<file path="src/rtl/mux_op_driver_if.sv">
// Command, result-unit and response bundle for mux_op_driver.
// The slave view belongs to the driver; the master view feeds it.
interface mux_op_driver_if #(
  parameter int WIDTH = 8
);
  logic             cmd_valid;
  logic             cmd_ready;
  logic [1:0]       cmd_op;
  logic [WIDTH-1:0] cmd_a;
  logic [WIDTH-1:0] cmd_b;
  logic [WIDTH-1:0] op_a;
  logic [WIDTH-1:0] op_b;
  logic             op_in_data;
  logic             op_sel;
  logic             op_add;
  logic             op_sub;
  logic [WIDTH:0]   op_result;
  logic             rsp_valid;
  logic             rsp_ready;
  logic [WIDTH:0]   rsp_data;
  logic [1:0]       rsp_op;
  logic             rsp_err;
  logic [7:0]       err_count;
  logic             busy;

  modport slave (
    input  cmd_valid, cmd_op, cmd_a, cmd_b,
    input  op_result, rsp_ready,
    output cmd_ready, op_a, op_b,
    output op_in_data, op_sel, op_add, op_sub,
    output rsp_valid, rsp_data, rsp_op, rsp_err,
    output err_count, busy
  );

  modport master (
    output cmd_valid, cmd_op, cmd_a, cmd_b,
    output op_result, rsp_ready,
    input  cmd_ready, op_a, op_b,
    input  op_in_data, op_sel, op_add, op_sub,
    input  rsp_valid, rsp_data, rsp_op, rsp_err,
    input  err_count, busy
  );
endinterface

</file>
<file path="src/rtl/mux_op_driver.sv">
// Sequencer that issues one op to the select/add/sub result unit,
// waits its latency, and returns the checked result.
module mux_op_driver #(
  parameter int WIDTH = 8,
  parameter int LAT   = 1
) (
  input logic            CLK,
  input logic            RST,
  mux_op_driver_if.slave bus
);

  localparam int CW = (LAT < 2) ? 1 : $clog2(LAT + 1);

  typedef enum logic [1:0] {
    IDLE,
    ISSUE,
    WAIT,
    RESP
  } state_t;

  state_t         state;
  logic [1:0]     op_q;
  logic [WIDTH:0] exp_q;
  logic [WIDTH:0] exp_d;
  logic [CW-1:0]  cnt;
  logic           mism;

  assign bus.cmd_ready = (state == IDLE) && RST;
  assign bus.busy      = (state != IDLE);
  assign mism          = (bus.op_result != exp_q);

  always_comb begin
    exp_d = '0;
    unique case (op_q)
      2'd0: exp_d = {1'b0, bus.op_a};
      2'd1: exp_d = {1'b0, bus.op_b};
      2'd2: exp_d = {1'b0, bus.op_a} + {1'b0, bus.op_b};
      2'd3: exp_d = {1'b0, bus.op_a} - {1'b0, bus.op_b};
      default: exp_d = '0;
    endcase
  end

  always_ff @(posedge CLK or negedge RST) begin
    if (!RST) begin
      state          <= IDLE;
      op_q           <= '0;
      exp_q          <= '0;
      cnt            <= '0;
      bus.op_a       <= '0;
      bus.op_b       <= '0;
      bus.op_in_data <= 1'b0;
      bus.op_sel     <= 1'b0;
      bus.op_add     <= 1'b0;
      bus.op_sub     <= 1'b0;
      bus.rsp_valid  <= 1'b0;
      bus.rsp_data   <= '0;
      bus.rsp_op     <= '0;
      bus.rsp_err    <= 1'b0;
      bus.err_count  <= '0;
    end else begin
      unique case (state)
        IDLE: begin
          if (bus.cmd_valid) begin
            op_q     <= bus.cmd_op;
            bus.op_a <= bus.cmd_a;
            bus.op_b <= bus.cmd_b;
            {bus.op_sub, bus.op_add, bus.op_sel, bus.op_in_data}
              <= 4'b0001 << bus.cmd_op;
            state    <= ISSUE;
          end
        end
        ISSUE: begin
          exp_q <= exp_d;
          cnt   <= CW'(LAT);
          {bus.op_sub, bus.op_add, bus.op_sel, bus.op_in_data}
            <= 4'b0000;
          state <= WAIT;
        end
        WAIT: begin
          if (cnt == CW'(1)) begin
            bus.rsp_data  <= bus.op_result;
            bus.rsp_op    <= op_q;
            bus.rsp_err   <= mism;
            bus.rsp_valid <= 1'b1;
            if (mism && (bus.err_count != 8'hFF))
              bus.err_count <= bus.err_count + 8'd1;
            state <= RESP;
          end else begin
            cnt <= cnt - CW'(1);
          end
        end
        RESP: begin
          if (bus.rsp_ready) begin
            bus.rsp_valid <= 1'b0;
            state         <= IDLE;
          end
        end
        default: state <= IDLE;
      endcase
    end
  end

endmodule

</file>
<file path="src/flat_wrapper.sv">
// flat-port wrapper written by rule: the top's interface ports become plain ports
module mux_op_driver_flat 
#(
  parameter int WIDTH = 8,
  parameter int LAT   = 1
)
  (CLK, RST, bus_cmd_valid, bus_cmd_op, bus_cmd_a, bus_cmd_b, bus_op_result, bus_rsp_ready, bus_cmd_ready, bus_op_a, bus_op_b, bus_op_in_data, bus_op_sel, bus_op_add, bus_op_sub, bus_rsp_valid, bus_rsp_data, bus_rsp_op, bus_rsp_err, bus_err_count, bus_busy);
  mux_op_driver_if #(.WIDTH(WIDTH)) bus_i ();
  input logic CLK;
  input logic RST;
  input wire logic [$bits(bus_i.cmd_valid)-1:0] bus_cmd_valid;
  input wire logic [$bits(bus_i.cmd_op)-1:0] bus_cmd_op;
  input wire logic [$bits(bus_i.cmd_a)-1:0] bus_cmd_a;
  input wire logic [$bits(bus_i.cmd_b)-1:0] bus_cmd_b;
  input wire logic [$bits(bus_i.op_result)-1:0] bus_op_result;
  input wire logic [$bits(bus_i.rsp_ready)-1:0] bus_rsp_ready;
  output wire logic [$bits(bus_i.cmd_ready)-1:0] bus_cmd_ready;
  output wire logic [$bits(bus_i.op_a)-1:0] bus_op_a;
  output wire logic [$bits(bus_i.op_b)-1:0] bus_op_b;
  output wire logic [$bits(bus_i.op_in_data)-1:0] bus_op_in_data;
  output wire logic [$bits(bus_i.op_sel)-1:0] bus_op_sel;
  output wire logic [$bits(bus_i.op_add)-1:0] bus_op_add;
  output wire logic [$bits(bus_i.op_sub)-1:0] bus_op_sub;
  output wire logic [$bits(bus_i.rsp_valid)-1:0] bus_rsp_valid;
  output wire logic [$bits(bus_i.rsp_data)-1:0] bus_rsp_data;
  output wire logic [$bits(bus_i.rsp_op)-1:0] bus_rsp_op;
  output wire logic [$bits(bus_i.rsp_err)-1:0] bus_rsp_err;
  output wire logic [$bits(bus_i.err_count)-1:0] bus_err_count;
  output wire logic [$bits(bus_i.busy)-1:0] bus_busy;
  assign bus_i.cmd_valid = bus_cmd_valid;
  assign bus_i.cmd_op = bus_cmd_op;
  assign bus_i.cmd_a = bus_cmd_a;
  assign bus_i.cmd_b = bus_cmd_b;
  assign bus_i.op_result = bus_op_result;
  assign bus_i.rsp_ready = bus_rsp_ready;
  assign bus_cmd_ready = bus_i.cmd_ready;
  assign bus_op_a = bus_i.op_a;
  assign bus_op_b = bus_i.op_b;
  assign bus_op_in_data = bus_i.op_in_data;
  assign bus_op_sel = bus_i.op_sel;
  assign bus_op_add = bus_i.op_add;
  assign bus_op_sub = bus_i.op_sub;
  assign bus_rsp_valid = bus_i.rsp_valid;
  assign bus_rsp_data = bus_i.rsp_data;
  assign bus_rsp_op = bus_i.rsp_op;
  assign bus_rsp_err = bus_i.rsp_err;
  assign bus_err_count = bus_i.err_count;
  assign bus_busy = bus_i.busy;
  mux_op_driver #(.WIDTH(WIDTH), .LAT(LAT)) u_core (.CLK(CLK), .RST(RST), .bus(bus_i));
endmodule
</file>
<file path="config.mk">
export PLATFORM = asap7
export DESIGN_NAME = mux_op_driver_flat
export DESIGN_NICKNAME = d
export VERILOG_FILES = /design/src/rtl/mux_op_driver_if.sv /design/src/rtl/mux_op_driver.sv /design/src/flat_wrapper.sv
export SDC_FILE = /design/constraint.sdc
export NUM_CORES = 1
export LEC_CHECK = 0
export ABC_AREA = 0
export BUFFER_PORTS_ARGS = -buffer_cell BUFx2_ASAP7_75t_R
export CAP_MARGIN = 20
export CORE_MARGIN = 1.2
export CORE_UTILIZATION = 35
export CORNER = BC
export DETAILED_ROUTE_END_ITERATION = 16
export PLACE_DENSITY = 0.63
export SETUP_SLACK_MARGIN = 50.0
export SLEW_MARGIN = 20
export SYNTH_ARGS = -nofsm -noshare
export SYNTH_HDL_FRONTEND = slang
export SYNTH_SLANG_ARGS = --single-unit
</file>
<file path="constraint.sdc">
# times in ps, capacitances in fF
create_clock -name CLK -period 260 [get_ports CLK]
set_input_delay 52 -clock CLK [delete_from_list [all_inputs] [get_ports CLK]]
set_output_delay 52 -clock CLK [all_outputs]
set_load 2 [all_outputs]
</file>
<file path="asap7_excerpts/config.mk">
# From asap7/config.mk (excerpt)
# The design's config.mk overrides what is set with ?=.
export DONT_USE_CELLS          = *x1p*_ASAP7* *xp*_ASAP7*
export DONT_USE_CELLS          += SDF* ICG*
export IO_PLACER_H             ?= M4
export IO_PLACER_V             ?= M5
export PLACE_DENSITY ?= 0.60
export MIN_ROUTING_LAYER       ?= M2
export MIN_CLK_ROUTING_LAYER   ?= M4
export MAX_ROUTING_LAYER       ?= M7
</file>
<file path="asap7_excerpts/tech.lef">
# From asap7/lef/asap7_tech_1x_201209.lef (excerpt)
LAYER M1
  TYPE ROUTING ;
  DIRECTION VERTICAL ;
  PITCH 0.036 ;
  WIDTH 0.018 ;
END M1
LAYER M2
  TYPE ROUTING ;
  DIRECTION HORIZONTAL ;
  WIDTH 0.018 ;
  PITCH 0.045 0.036 ;
END M2
LAYER M3
  TYPE ROUTING ;
  DIRECTION VERTICAL ;
  PITCH 0.036 ;
  WIDTH 0.018 ;
END M3
LAYER M4
  TYPE ROUTING ;
  DIRECTION HORIZONTAL ;
  PITCH 0.048 ;
  WIDTH 0.024 ;
END M4
LAYER M5
  TYPE ROUTING ;
  DIRECTION VERTICAL ;
  PITCH 0.048 ;
  WIDTH 0.024 ;
END M5
LAYER M6
  TYPE ROUTING ;
  DIRECTION HORIZONTAL ;
  PITCH 0.064 ;
  WIDTH 0.032 ;
END M6
LAYER M7
  TYPE ROUTING ;
  DIRECTION VERTICAL ;
  PITCH 0.064 ;
  WIDTH 0.032 ;
  TYPE ROUTING ;
  DIRECTION VERTICAL ;
END M7
# From asap7/lef/asap7sc7p5t_28_R_1x_220121a.lef (excerpt)
SITE asap7sc7p5t
  CLASS CORE ;
  SIZE 0.054 BY 0.270 ;
END asap7sc7p5t
</file>
<file path="asap7_excerpts/setRC.tcl">
# From asap7/setRC.tcl (excerpt)
# Resistance in kohm and capacitance in fF, per um of wire. Final timing uses extracted values instead.
set_layer_rc -layer M2 -resistance 4.62311E-02 -capacitance 1.84542E-01
set_layer_rc -layer M3 -resistance 3.63251E-02 -capacitance 1.53955E-01
set_layer_rc -layer M4 -resistance 2.03083E-02 -capacitance 1.89434E-01
set_layer_rc -layer M5 -resistance 1.93005E-02 -capacitance 1.71593E-01
set_layer_rc -layer M6 -resistance 1.18619E-02 -capacitance 1.76146E-01
set_layer_rc -layer M7 -resistance 1.25311E-02 -capacitance 1.47030E-01
set_wire_rc -signal -resistance 3.23151E-02 -capacitance 1.73323E-01
set_wire_rc -clock -resistance 5.13971E-02 -capacitance 1.44549E-01
</file>
<file path="asap7_excerpts/cells.lib">
/* Excerpt of the cell library that the flow read, with its values unchanged. Cells: for some kinds
   of gate, the type with the most instances after synthesis of the first run. Some cells of the
   worst setup path after layout of the first run are included. Delay tables are given for some arcs
   of that path, cut to the rows and columns near its slews and loads. Of an arc's conditions, only
   those that set its delay on the path are kept. All files have the units and conditions of the
   first. Other cells, attributes and tables are omitted. */
/* asap7/lib/NLDM/asap7sc7p5t_AO_RVT_FF_nldm_211120.lib.gz */
library (asap7sc7p5t_AO_RVT_FF_nldm_211120) {
  delay_model : table_lookup;
  capacitive_load_unit (1,ff);
  leakage_power_unit : "1pW";
  time_unit : "1ps";
  voltage_unit : "1V";
  input_threshold_pct_fall : 50;
  input_threshold_pct_rise : 50;
  nom_temperature : 0;
  nom_voltage : 0.77;
  output_threshold_pct_fall : 50;
  output_threshold_pct_rise : 50;
  slew_lower_threshold_pct_fall : 10;
  slew_lower_threshold_pct_rise : 10;
  slew_upper_threshold_pct_fall : 90;
  slew_upper_threshold_pct_rise : 90;
  operating_conditions (PVT_0P77V_0C) {
    process : 1;
    temperature : 0;
    voltage : 0.77;
  }
  lu_table_template (delay_template_7x7_x1) {
    variable_1 : input_net_transition;
    variable_2 : total_output_net_capacitance;
  }
  cell (AO21x1_ASAP7_75t_R) {
    area : 0.08748;
    leakage_power () {
      value : 82.0151;
    }
    pin (Y) {
      direction : output;
      function : "(A1 * A2) + (B)";
    }
    pin (A1) {
      direction : input;
      capacitance : 0.620008;
    }
    pin (A2) {
      direction : input;
      capacitance : 0.634173;
    }
    pin (B) {
      direction : input;
      capacitance : 0.634463;
    }
  }
  cell (AO32x1_ASAP7_75t_R) {
    area : 0.11664;
    pin (Y) {
      direction : output;
      function : "(A1 * A2 * A3) + (B1 * B2)";
      timing () {
        related_pin : "A1";
        timing_sense : positive_unate;
        timing_type : combinational;
        when : "(A2 * A3 * B1 * !B2)";
        cell_fall (delay_template_7x7_x1) {
          index_1 ("5, 10");
          index_2 ("1.44, 2.88");
          values ( \
            "21.4752, 25.5219", \
            "22.5202, 26.5851" \
          );
        }
      }
    }
    pin (A1) {
      direction : input;
      capacitance : 0.555933;
    }
    pin (A2) {
      direction : input;
      capacitance : 0.469737;
    }
    pin (A3) {
      direction : input;
      capacitance : 0.517448;
    }
    pin (B1) {
      direction : input;
      capacitance : 0.485909;
    }
    pin (B2) {
      direction : input;
      capacitance : 0.443089;
    }
  }
}
/* asap7/lib/NLDM/asap7sc7p5t_INVBUF_RVT_FF_nldm_220122.lib.gz */
library (asap7sc7p5t_INVBUF_RVT_FF_nldm_211120) {
  lu_table_template (delay_template_7x7_x1) {
    variable_1 : input_net_transition;
    variable_2 : total_output_net_capacitance;
  }
  cell (BUFx3_ASAP7_75t_R) {
    area : 0.08748;
    pin (Y) {
      direction : output;
      function : "A";
      timing () {
        related_pin : "A";
        timing_sense : positive_unate;
        timing_type : combinational;
        cell_rise (delay_template_7x7_x1) {
          index_1 ("5, 10, 20, 40");
          index_2 ("5.76, 11.52, 23.04");
          values ( \
            "16.1685, 21.4832, 31.7658", \
            "17.6644, 22.9715, 33.2555", \
            "20.3944, 25.6585, 35.9459", \
            "24.0605, 29.4169, 39.6587" \
          );
        }
      }
    }
    pin (A) {
      direction : input;
      capacitance : 0.693513;
    }
  }
  cell (INVx1_ASAP7_75t_R) {
    area : 0.04374;
    leakage_power () {
      value : 32.6162;
    }
    pin (Y) {
      direction : output;
      function : "!A";
    }
    pin (A) {
      direction : input;
      capacitance : 0.683716;
    }
  }
}
/* asap7/lib/NLDM/asap7sc7p5t_SIMPLE_RVT_FF_nldm_211120.lib.gz */
library (asap7sc7p5t_SIMPLE_RVT_FF_nldm_250407) {
  lu_table_template (delay_template_7x7) {
    variable_1 : input_net_transition;
    variable_2 : total_output_net_capacitance;
  }
  cell (NAND2x1_ASAP7_75t_R) {
    area : 0.08748;
    pin (Y) {
      direction : output;
      function : "(!A) + (!B)";
      timing () {
        related_pin : "B";
        timing_sense : negative_unate;
        timing_type : combinational;
        cell_rise (delay_template_7x7) {
          index_1 ("10, 20");
          index_2 ("1.44, 2.88");
          values ( \
            "9.91639, 13.8902", \
            "12.84, 17.2648" \
          );
        }
      }
    }
    pin (A) {
      direction : input;
      capacitance : 1.07898;
    }
    pin (B) {
      direction : input;
      capacitance : 1.08055;
    }
  }
}
/* asap7/lib/NLDM/asap7sc7p5t_SEQ_RVT_FF_nldm_220123.lib */
library (asap7sc7p5t_SEQ_RVT_FF_nldm_220123) {
  lu_table_template (delay_template_7x7) {
    variable_1 : input_net_transition;
    variable_2 : total_output_net_capacitance;
  }
  cell (DFFASRHQNx1_ASAP7_75t_R) {
    area : 0.37908;
    leakage_power () {
      value : 190.671;
    }
    pin (QN) {
      direction : output;
      function : "IQN";
      timing () {
        related_pin : "CLK";
        timing_sense : non_unate;
        timing_type : rising_edge;
        cell_rise (delay_template_7x7) {
          index_1 ("20, 40");
          index_2 ("0.72, 1.44");
          values ( \
            "41.1668, 44.7092", \
            "45.1073, 48.6359" \
          );
        }
      }
    }
    pin (CLK) {
      direction : input;
      capacitance : 0.503152;
    }
    pin (D) {
      direction : input;
      capacitance : 0.623429;
    }
    pin (RESETN) {
      direction : input;
      capacitance : 0.802909;
    }
    pin (SETN) {
      direction : input;
      capacitance : 1.16446;
    }
    ff (IQN,IQNN) {
      clear : "!SETN";
      clocked_on : "CLK";
      next_state : "!D";
      preset : "!RESETN";
    }
  }
}
</file>
Cells and area after synthesis of the first run, for the excerpt's cell types
{ "synth_cells_by_type": {"columns": ["cell_type", "count", "area_um2"], "rows": [
  ["INVx1", 58, 2.537],
  ["DFFASRHQNx1", 55, 20.849],
  ["AO21x1", 44, 3.849],
  ["NAND2x1", 17, 1.487],
  ["AO32x1", 6, 0.700],
  ["BUFx3", 2, 0.175],
  ["other types (32)", 180, 20.951],
  ["all cells", 362, 50.549]
]} }

Cell delays on the worst setup path of the routed design of the first run
Extracted parasitics: loads include the wires, and delays are computed at the effective capacitance, not at the whole load.
{ "layout_launch": {"kind": "register -> register", "launch_clock_arrival_ps": 45.0} }
{ "layout_arcs": {"columns": ["cell_type", "arc", "edge_in_out", "input_wire_delay_ps", "input_transition_ps", "output_load_fF", "arc_delay_ps"], "rows": [
  ["DFFASRHQNx1", "CLK -> QN", "rise -> rise", 0.0, 22.7, 1.37, 44.9],
  ["BUFx3", "A -> Y", "rise -> rise", 0.1, 17.8, 15.74, 27.6],
  ["NOR2x2", "A -> Y", "rise -> fall", 2.7, 37.6, 2.82, 16.2],
  ["OR3x1", "B -> Y", "fall -> fall", 0.1, 17.7, 2.08, 26.4],
  ["NAND2x1", "B -> Y", "fall -> rise", 0.1, 16.5, 2.42, 14.6],
  ["FAx1", "B -> CON", "rise -> fall", 0.2, 23.2, 2.67, 25.5],
  ["AO21x1", "B -> Y", "fall -> fall", 0.1, 38.6, 1.25, 22.8],
  ["AO221x1", "A2 -> Y", "fall -> fall", 0.1, 10.3, 0.63, 21.9],
  ["AO32x1", "A1 -> Y", "fall -> fall", 0.0, 8.2, 1.79, 23.1],
  ["XNOR2x1", "B -> Y", "fall -> fall", 0.1, 14.6, 0.61, 15.6],
  ["AO221x2", "B2 -> Y", "fall -> fall", 0.0, 9.1, 0.68, 23.6]
]} }
{ "layout_path_end": {"t_arrival_ps": 310.9, "required_ps": 302.6, "setup_slack_ps": -8.3} }

==> impl_results.md, run 1 <==
- R2r worst-path depth: 10
- Fmax: 3730 MHz
- Final hold violation count: 0
- Worst Path Required: 303 ps
- First-pass GRT wire length: between 1.5 and 2 mm
- P_leak: 32.6 nW
- Critical R2R Capture: u_core.exp_q[7]$_DFFE_PN0P_
- Tot GR Track Use: 0.0599
- Worst EP arrival: between 300 and 400 ps
- Non-Filler Instances: 598
- M3 routed WL: 466 um
- Max rail drop VDD: 7850 uV
- Share of the yosys chip area belonging to registers: 0.412
- Slew HR: 0.549
- Critical path type: flip-flop to flip-flop
- DIE AREA: 208 um^2
- Vias/cell: 6.03
- RSZ-0062 raised after global routing: yes
- WL M4: ~74 um
- GR Overflow Total: 0
- RePlAce Congestion: 0.551
- Top_reg_cell synth: DFFASRHQNx1
- Port buffer count: 73
- Worst reg2reg path startpoint: u_core.op_q[0]$_DFFE_PN0P_
- Hold slack final: between 10 and 15 ps
- Vias in the first global route: ~3500
- Skew final: 2.92 ps
- Clock Latency Late Sink: 47 ps
- DRT antenna net count: 0
- Top delay family on crit path: compound AO/OA/AOI/OAI gates
- Share of cells above drive strength 1: 0.371
- Mapped Area: slightly above 50 um^2
- P&R area growth vs syn: 24.7%
- Worst setup startpoint: u_core.op_q[0]$_DFFE_PN0P_
- Nets: 544
- Leading area contributor after synthesis: DFFASRHQNx1
- Via count: 3604
- Synth Register Bits: 55
- Status: finished, violations left
- DP Cell Count: 572
- Critical path fanouts, max: 15
- Failing checks: negative setup slack
- Final Max Slew Viols: 0
- Slack of the critical path: -8.29 ps
- Avg Inst Size Synth: between 0.1 and 0.15 um^2
- Least-Margin Pin Slew: roughly 140 ps
- Post-synthesis cell count: 362
- # hold bufs at CTS: 0
- DRT M2 WL: between 400 and 500 um
- H-tree levels: 2
- CTS tree: done
- Synth Warn #: 1
- Reg-to-reg slack, setup: -8 ps
- CTS sink count: 55
- Iter 0 DRT Violations: 77
- Num CTS Buffers: 5
- Final TNS setup: -12.7 ps
- Die X: 14.4 um
- Worst path slowest cell: DFFASRHQNx1
- Root Buffer: BUFx4
- I/O pin count: 74
- Synth top area share: 0.412
- Cell Pwr Density: 42300 nW/um^2
- Max Cap Viol: 0
- Drt pass-1 iters: 3
- Initial Util: 0.365
- End of the critical path: u_core.exp_q[7]$_DFFE_PN0P_
- Buf/Inv on CP: 1
- Period utilisation layout: 1.03
- Crit path capture type: flip-flop
- DP HPWL: 775 um
- # DRC: 0
- Worst hold path class: primary input to flip-flop
- Synth top area cells: DFFASRHQNx1 (41%), AO21x1 (7.6%), XNOR2x2 (7.6%), INVx1 (5.0%), NOR2x1 (4.8%)
- Setup violations, final: 3
- Largest stage delay on the critical path: 45 ps
- WL/cell: 1.66 um
- CP cell instances: BUFx3 -> NOR2x2 -> OR3x1 -> NAND2x1 -> FAx1 -> AO21x1 -> AO221x1 -> AO32x1 -> XNOR2x1 -> AO221x2
- Synth async-reset ratio: 1.00
- Overall die height: 14.4 um
- Post-Route WL: just under 1 mm
- Minimum clock period: ~270 ps
- Yosys cell types: 38
- Worst Setup Start Kind: flip-flop
- Most frequent cell after synthesis: INVx1
- CTS Buffer Depth: 2
- WP depth: 10
- Final core occ: 0.455
- N_diodes: 0
- Post-synth top cells: INVx1 (58), DFFASRHQNx1 (55), AO21x1 (44)
- Core area: 139 um^2
- FP Rows: 43
- Clock transition at the registers of the reported paths: 24 ps
- Largest net degree at the start of global routing: 56
==> what timing repair did <==
action,4_1_cts,5_1_grt
endpoints found under the setup margin,14,14
resized for setup,0,3
pin swaps,7,9
setup buffers,13,5
==> registers in the layout (all words and copies together) (netlist names), 2 cells and up <==
signal and count:
u_core.bus.err_count 8, u_core.bus.rsp_data 9, u_core.state 2, u_core.bus.rsp_op 2
u_core.bus.op_a 8, u_core.bus.op_b 8, u_core.exp_q 9, u_core.op_q 2
==> cell families (layout without fill, tap and decap cells) <==
group / Yosys count / after routing / synth area share
AO/OA/AOI/OAI: 95 / 95 / 0.211
AND/OR/NAND/NOR: 98 / 98 / 0.179
adder cells (fa/ha/maj): 3 / 3 / 0.0107
flip-flops: 55 / 55 / 0.412
other: 1 / 55 / 0.000865
XOR/XNOR: 31 / 31 / 0.0992
buffers and inverters: 79 / 175 / 0.0862
==> where the power goes <==
| group | internal, mW | switching [mW] | total [mW] |
|---|---|---|---|
| Sequential | 0.530 | 0.139 | 0.669 |
| Combinational | 1.01 | 0.817 | 1.83 |
| Clock | 0.0555 | 0.112 | 0.167 |
| Total | 1.60 | 1.07 | 2.66 |
==> cells in the final DEF, fill, tap and decap left out, types with 2 or more instances in the layout <==
master and count:
INVx1 57, XNOR2x1 3, INVx5 2, XOR2x2 4, AO21x1 44, OR3x4 2, XNOR2x2 24, OR4x1 4
OR2x2 3, AND4x1 2, BUFx4 5, BUFx6f 3, NOR2x2 2, AND2x2 16, OA21x2 6, FAx1 2
BUFx2 73, OR3x1 12, AO221x1 5, OAI22x1 2, AO31x2 3, AOI211x1 2, DFFASRHQNx1 55, AND3x1 11
TIEHIx1 55, BUFx3 33, OAI21x1 7, NAND2x1 17, AO22x1 5, OA211x2 7, AO32x1 6, NOR2x1 28
AOI21x1 4
==> layer usage <==
metal / track usage / vias to the layer above / share of wire
M1: - / 1423 / -
M2: 0.138 / 1985 / 0.42
M3: 0.114 / 160 / 0.47
M4: 0.0234 / 36 / 0.075
M5: 0.0177 / 0 / 0.033
M6: 0 / 0 / 0
M7: 0 / - / 0
==> cell type report <==
class	instances	area, um^2
Multi-Input combinational cell	227	25.3
Sequential cell	55	20.8
Fill cell	751	75.5
Tap cell	86	2.51
Timing Repair Buffer	109	8.65
Inverter	58	2.55
Clock inverter	3	0.277
Clock buffer	5	0.510
Tie cell	55	2.41
==> per-stage QoR <==
step / setup slack (ps) / total power [mW] / instance area [um^2]
global route: -15.4 / 2.77 / 63.0
global placement: -5.03 / 2.39 / 60.6
floorplan: -28.4 / 2.13 / 52.9
CTS: -8.93 / 2.64 / 62.5
detailed placement: -7.38 / 2.41 / 60.6
finish: -8.29 / 2.66 / 63.0
==> worst min-delay path by stage <==
stage,start,endpoint,depth (start not counted)
global placement,u_core.bus.rsp_err$_DFFE_PN0P_,u_core.bus.rsp_err$_DFFE_PN0P_,1
detailed placement,u_core.bus.rsp_err$_DFFE_PN0P_,u_core.bus.rsp_err$_DFFE_PN0P_,1
global route,bus_cmd_b[5],u_core.bus.op_b[5]$_DFFE_PN0P_,2
finish,bus_cmd_a[6],u_core.bus.op_a[6]$_DFFE_PN0P_,2
CTS,bus_cmd_a[6],u_core.bus.op_a[6]$_DFFE_PN0P_,2
floorplan,RST,u_core.bus.err_count[0]$_DFFE_PN0P_,0
Power figures use the tool's default switching activity.
==> run 2: changes to the inputs <==
--- a/config.mk
+++ b/config.mk
@@ -18,3 +18,4 @@
 export SYNTH_ARGS = -nofsm -noshare
 export SYNTH_HDL_FRONTEND = slang
 export SYNTH_SLANG_ARGS = --single-unit
+export TNS_END_PERCENT = 50
==> impl_results.md, run 2 (synthesis results as in run 1) <==
- Max Cap Viol: 0
- Iter 0 DRT Violations: around 120
- Critical path type: flip-flop to flip-flop
- Final core occ: 0.445
- Port buffer count: 73
- Critical path fanouts, max: 3
- Crit path capture type: flip-flop
- N_diodes: 0
- DP HPWL: approximately 780 um
- Num CTS Buffers: 5
- Nets: 528
- H-tree levels: 2
- Drt pass-1 iters: 4
- Core area: 139 um^2
- GR Overflow Total: 0
- Initial Util: 0.365
- Cell Pwr Density: 41900 nW/um^2
- # hold bufs at CTS: 0
- RePlAce Congestion: 0.546
- Largest net degree at the start of global routing: 56
- Regs by FF count: u_core.bus.rsp_data (9), u_core.exp_q (9)
- Max rail drop VDD: 9740 uV
- Slew HR: 0.610
- P_leak: between 30 and 40 nW
- Largest stage delay on the critical path: 45 ps
- DRT M2 WL: 433 um
- Clock Latency Late Sink: 45 ps
- Overall die height: 14.4 um
- Fmax: 3660 MHz
- Worst Setup Start Kind: flip-flop
- M3 routed WL: 468 um
- Root Buffer: BUFx4
- CTS tree: done
- Tot GR Track Use: 0.0601
- WL/cell: 1.73 um
- Setup violations, final: 4
- CP cell instances: OR2x2 -> AND2x2 -> XNOR2x2 -> FAx1 -> FAx1 -> AO21x1 -> AO221x1 -> AO32x1 -> XNOR2x1 -> AO221x2
- Post-Route WL: 1.01 mm
- Status: finished, violations left
- CTS Buffer Depth: 2
- DRT antenna net count: 0
- Most frequent cells in the layout: BUFx2 (72), INVx1 (57), DFFASRHQNx1 (55), TIEHIx1 (55), AO21x1 (44)
- WL M4: approximately 60 um
- Pwr Total: about 2.6 mW
- Final Max Slew Viols: 0
- # DRC: 0
- Vias in the first global route: about 3300
- Worst Path Required: 302 ps
- Clock transition at the registers of the reported paths: 22 ps
- Minimum clock period: 273 ps
- RSZ-0062 raised after global routing: yes
- FP Rows: 43
- Worst path slowest cell: DFFASRHQNx1
- Fillers: 769
- Failing checks: negative setup slack
- Most used cell, CP: FAx1
- Skew final: 2.91 ps
- P&R area growth vs syn: 22.0%
- Share of cells above drive strength 1: 0.351
- Die X: 14.4 um
- Commonest non-fill, non-tap cell in the layout: BUFx2
- Vias/cell: 6.09
- I/O pin count: 74
- Worst hold path class: primary input to flip-flop
- Period utilisation layout: 1.05
- Final hold violation count: 0
- Least-Margin Pin Slew: 125 ps
- Worst EP arrival: 315 ps
- Via count: about 3500
- CTS sink count: 55
- DIE AREA: 208 um^2
- Slack of the critical path: -13.4 ps
- First-pass GRT wire length: 1.63 mm
## run 2: area by class of cell
cell class	instances	area (um^2)	area share
clock buffers	7	0.860	0.0139
clock inverters	1	0.0875	0.00142
inverters	58	2.55	0.0414
multi-input cells	227	25.3	0.410
flip-flops and latches	55	20.8	0.338
well taps	86	2.51	0.0407
tie cells	55	2.41	0.0390
repair buffers	93	7.12	0.115
## run 2: report_power, final
part	switching [mW]	leakage [nW]	internal [mW]
Sequential	0.159	6.41	0.530
Clock	0.102	0.750	0.0835
Combinational	0.775	24.2	0.937
Total	1.04	31.3	1.55
## run 2: worst max-delay path: cells and delay by family (launching register included)
| kind | cells | cell delay [ps] |
|---|---|---|
| DFF | 1 | 45 |
| AOI/OAI and AO/OA | 4 | 92 |
| xor gates and xnor gates | 2 | 41 |
| and+or+nand+nor | 2 | 34 |
| adders and majority gates | 2 | 55 |
## run 2: what timing repair did
action                     in CTS  in global routing
pin swaps                      19                 17
hold endpoints to repair        0                  0
gates resized for setup         2                  1
setup endpoints to repair      14                 15
setup buffers                   1                  0
## run 2: path summary, 6_finish.rpt
path	end	depth (start not counted)	start	slack (ps)
max in group asynchronous	u_core.bus.op_a[2]$_DFFE_PN0P_	2	RST	192
max	u_core.exp_q[7]$_DFFE_PN0P_	10	u_core.op_q[0]$_DFFE_PN0P_	-13
max reg2reg	u_core.exp_q[7]$_DFFE_PN0P_	10	u_core.op_q[0]$_DFFE_PN0P_	-13
min in group asynchronous	u_core.bus.rsp_data[5]$_DFFE_PN0P_	2	RST	41
min reg2reg	u_core.bus.rsp_err$_DFFE_PN0P_	1	u_core.bus.rsp_err$_DFFE_PN0P_	39
min	u_core.bus.op_b[4]$_DFFE_PN0P_	2	bus_cmd_b[4]	17
## run 2: metal layers
layer  global-route usage  vias up  part of all wire
M7                      0        -                 0
M6                      0        0                 0
M5                 0.0272        0             0.046
M4                 0.0164       41             0.059
M3                  0.113      168              0.46
M2                  0.139     1949              0.43
M1                      -     1388                 -
## run 2: per-stage QoR
stage / setup WS, ps / area (um^2) / setup TNS (ps) / instances / hold slack (ps)
after floorplan: -28.4 / 52.9 / -68.6 / 416 / 35.1
after global placement: -4.80 / 60.6 / -6.05 / 573 / 38.6
after detailed placement: -9.45 / 60.6 / -14.9 / 573 / 38.6
after CTS: -13.2 / 61.6 / -22.6 / 582 / 14.9
after global routing: -20.1 / 61.7 / -46.6 / 582 / 13.7
final: -13.4 / 61.7 / -24.4 / 582 / 16.5
==> run 3: changes to the inputs <==
--- a/config.mk
+++ b/config.mk
@@ -12,8 +12,7 @@
 export CORE_UTILIZATION = 35
 export CORNER = BC
 export DETAILED_ROUTE_END_ITERATION = 16
-export PLACE_DENSITY = 0.63
-export SETUP_SLACK_MARGIN = 50.0
+export SETUP_SLACK_MARGIN = 2.0
 export SLEW_MARGIN = 20
 export SYNTH_ARGS = -nofsm -noshare
 export SYNTH_HDL_FRONTEND = slang
==> impl_results.md, run 3 (synthesis results as in run 1) <==
- Via count: between 3000 and 4000
- P_leak: 31.0 nW
- Slack of the critical path: -10.2 ps
- Skew final: between 3 and 4 ps
- Minimum clock period: 270 ps
- Least-Margin Pin Slew: 181 ps
- Root Buffer: BUFx4
- Vias/cell: 6.01
- Max rail drop VDD: about 10000 uV
- DRT antenna net count: 0
- Num CTS Buffers: 5
- Sequential share of power: 0.267
- Top delay family on crit path: compound AO/OA/AOI/OAI gates
- Iter 0 DRT Violations: 74
- Period utilisation layout: 1.04
- CTS resizes: 0
- WP depth: 10
- Worst hold path class: primary input to flip-flop
- WL M4: about 70 um
- Power share of the combinational group: 0.670
- Placed cell area: 60.7 um^2
- Overall die height: between 10 and 15 um
- Clock power share: 0.063
- Initial Util: 0.365
- Clock transition at the registers of the reported paths: about 24 ps
- Final Max Slew Viols: 0
- Fmax: 3700 MHz
- Worst EP arrival: 312 ps
- Nets: 528
- DP HPWL: 771 um
- RSZ-0062 raised after global routing: yes
- P&R area growth vs syn: 21.5%
- FP Rows: 43
- Port buffer count: 73
- N_diodes: 0
- Crit path capture type: flip-flop
- CTS tree: done
- Pwr Total: about 2.6 mW
- Commonest non-fill, non-tap cell in the layout: BUFx2
- Final hold violation count: 0
- Worst Path Required: 302 ps
- DP Cell Count: between 500 and 600
- R2r worst-path depth: 10
- Setup violations, final: 2
- # hold bufs at CTS: 0
- RePlAce Congestion: ~0.54
- Drt pass-1 iters: 4
- Worst slack, placed: -6.88 ps
- DRT M2 WL: about 430 um
- CTS Buffer Depth: 2
- Critical path fanouts, max: 15
- Largest stage delay on the critical path: 45 ps
- GR Overflow Total: 0
- WL/cell: 1.68 um
- Clock Latency Late Sink: roughly 46 ps
- Final core occ: 0.443
- Die X: 14.4 um
- Slew HR: 0.434
- Share of cells above drive strength 1: 0.349
- Critical path type: flip-flop to flip-flop
- Non-Filler Instances: 582
- M3 routed WL: 438 um
- Reg-to-reg slack, setup: -10 ps
- Internal power: 1.52 mW
- Regs by FF count: u_core.bus.rsp_data (9), u_core.exp_q (9)
- Buf/Inv on CP: 1
- Failing checks: negative setup slack
- Post-Route WL: 979 um
- NetSw: 1.04 mW
- First-pass GRT wire length: 1.63 mm
- Fillers: 747
- H-tree levels: 2
- Hold slack final: 16.0 ps
- Vias in the first global route: 3330
- # DRC: 0
- I/O pin count: 74
- Largest net degree at the start of global routing: between 50 and 60
- DIE AREA: 208 um^2
- Post-CTS Setup Bufs: 0
- CP cell instances: BUFx3 -> NOR2x2 -> OR3x1 -> NAND2x1 -> FAx1 -> AO21x1 -> AO221x1 -> AO32x1 -> XNOR2x1 -> AO221x2
- Final TNS setup: -18.3 ps
- Post-layout instance area: 61.4 um^2
- Max Cap Viol: 0
- Worst path slowest cell: DFFASRHQNx1
- Status: finished, violations left
- Tot GR Track Use: 0.0592
- CTS sink count: 55
- Most frequent cells in the layout: BUFx2 (73), INVx1 (58), DFFASRHQNx1 (55), TIEHIx1 (55), AO21x1 (44)
- Sw frac: 0.405
- Worst Setup Start Kind: flip-flop
- Cell Pwr Density: 41600 nW/um^2
- Hold depth: 2
- Core area: 139 um^2
==> run 3: changes by cell type in the layout (fill, tap and decap cells not counted) <==
| cell | before | now |
|---|---|---|
| INVx3 | 0 | 2 |
| INVx2 | 1 | 0 |
| BUFx4f | 1 | 0 |
| BUFx8 | 2 | 0 |
| INVx1 | 57 | 58 |
| BUFx2 | 72 | 73 |
==> run 3: final timing paths <==
| check | startpoint | endpoint |
|---|---|---|
| min reg2reg | u_core.bus.rsp_err$_DFFE_PN0P_ | u_core.bus.rsp_err$_DFFE_PN0P_ |
| max in group asynchronous | RST | u_core.bus.op_b[7]$_DFFE_PN0P_ |
| max | u_core.op_q[0]$_DFFE_PN0P_ | u_core.exp_q[7]$_DFFE_PN0P_ |
| min in group asynchronous | RST | u_core.bus.err_count[5]$_DFFE_PN0P_ |
| max reg2reg | u_core.op_q[0]$_DFFE_PN0P_ | u_core.exp_q[7]$_DFFE_PN0P_ |
| min | bus_cmd_a[1] | u_core.bus.op_a[1]$_DFFE_PN0P_ |
==> run 3: power groups by stage <==
| stage | Combinational, mW | Sequential (mW) | Clock [mW] |
|---|---|---|---|
| after floorplan | 1.47 | 0.660 | 0 |
| after global placement | 1.71 | 0.692 | 0 |
| after detailed placement | 1.72 | 0.695 | 0 |
| after CTS | 1.72 | 0.685 | 0.167 |
| after global routing | 1.79 | 0.698 | 0.174 |
| final | 1.71 | 0.682 | 0.160 |
==> run 3: timing repair <==
action / 4_1_cts / 5_1_grt
cloned: 0 / 0
pin swaps: 0 / 0
endpoints found under the setup margin: 2 / 5
==> run 3: area by class of cell <==
class | count | area [um^2] | area share
tap | 86 | 2.51 | 0.0408
tie | 55 | 2.41 | 0.0392
sequential | 55 | 20.8 | 0.340
multi-input combinational | 227 | 25.3 | 0.412
inverter | 58 | 2.54 | 0.0413
clock inverter | 3 | 0.233 | 0.00380
timing repair buffer | 93 | 7.07 | 0.115
clock buffer | 5 | 0.510 | 0.00831
==> run 3: layer usage <==
metal | vias to the layer above | track usage | share of wire
M6 | 0 | 0 | 0
M4 | 37 | 0.0183 | 0.073
M2 | 1916 | 0.140 | 0.44
M5 | 0 | 0.0201 | 0.043
M1 | 1392 | - | -
M3 | 153 | 0.111 | 0.45
M7 | - | 0 | 0
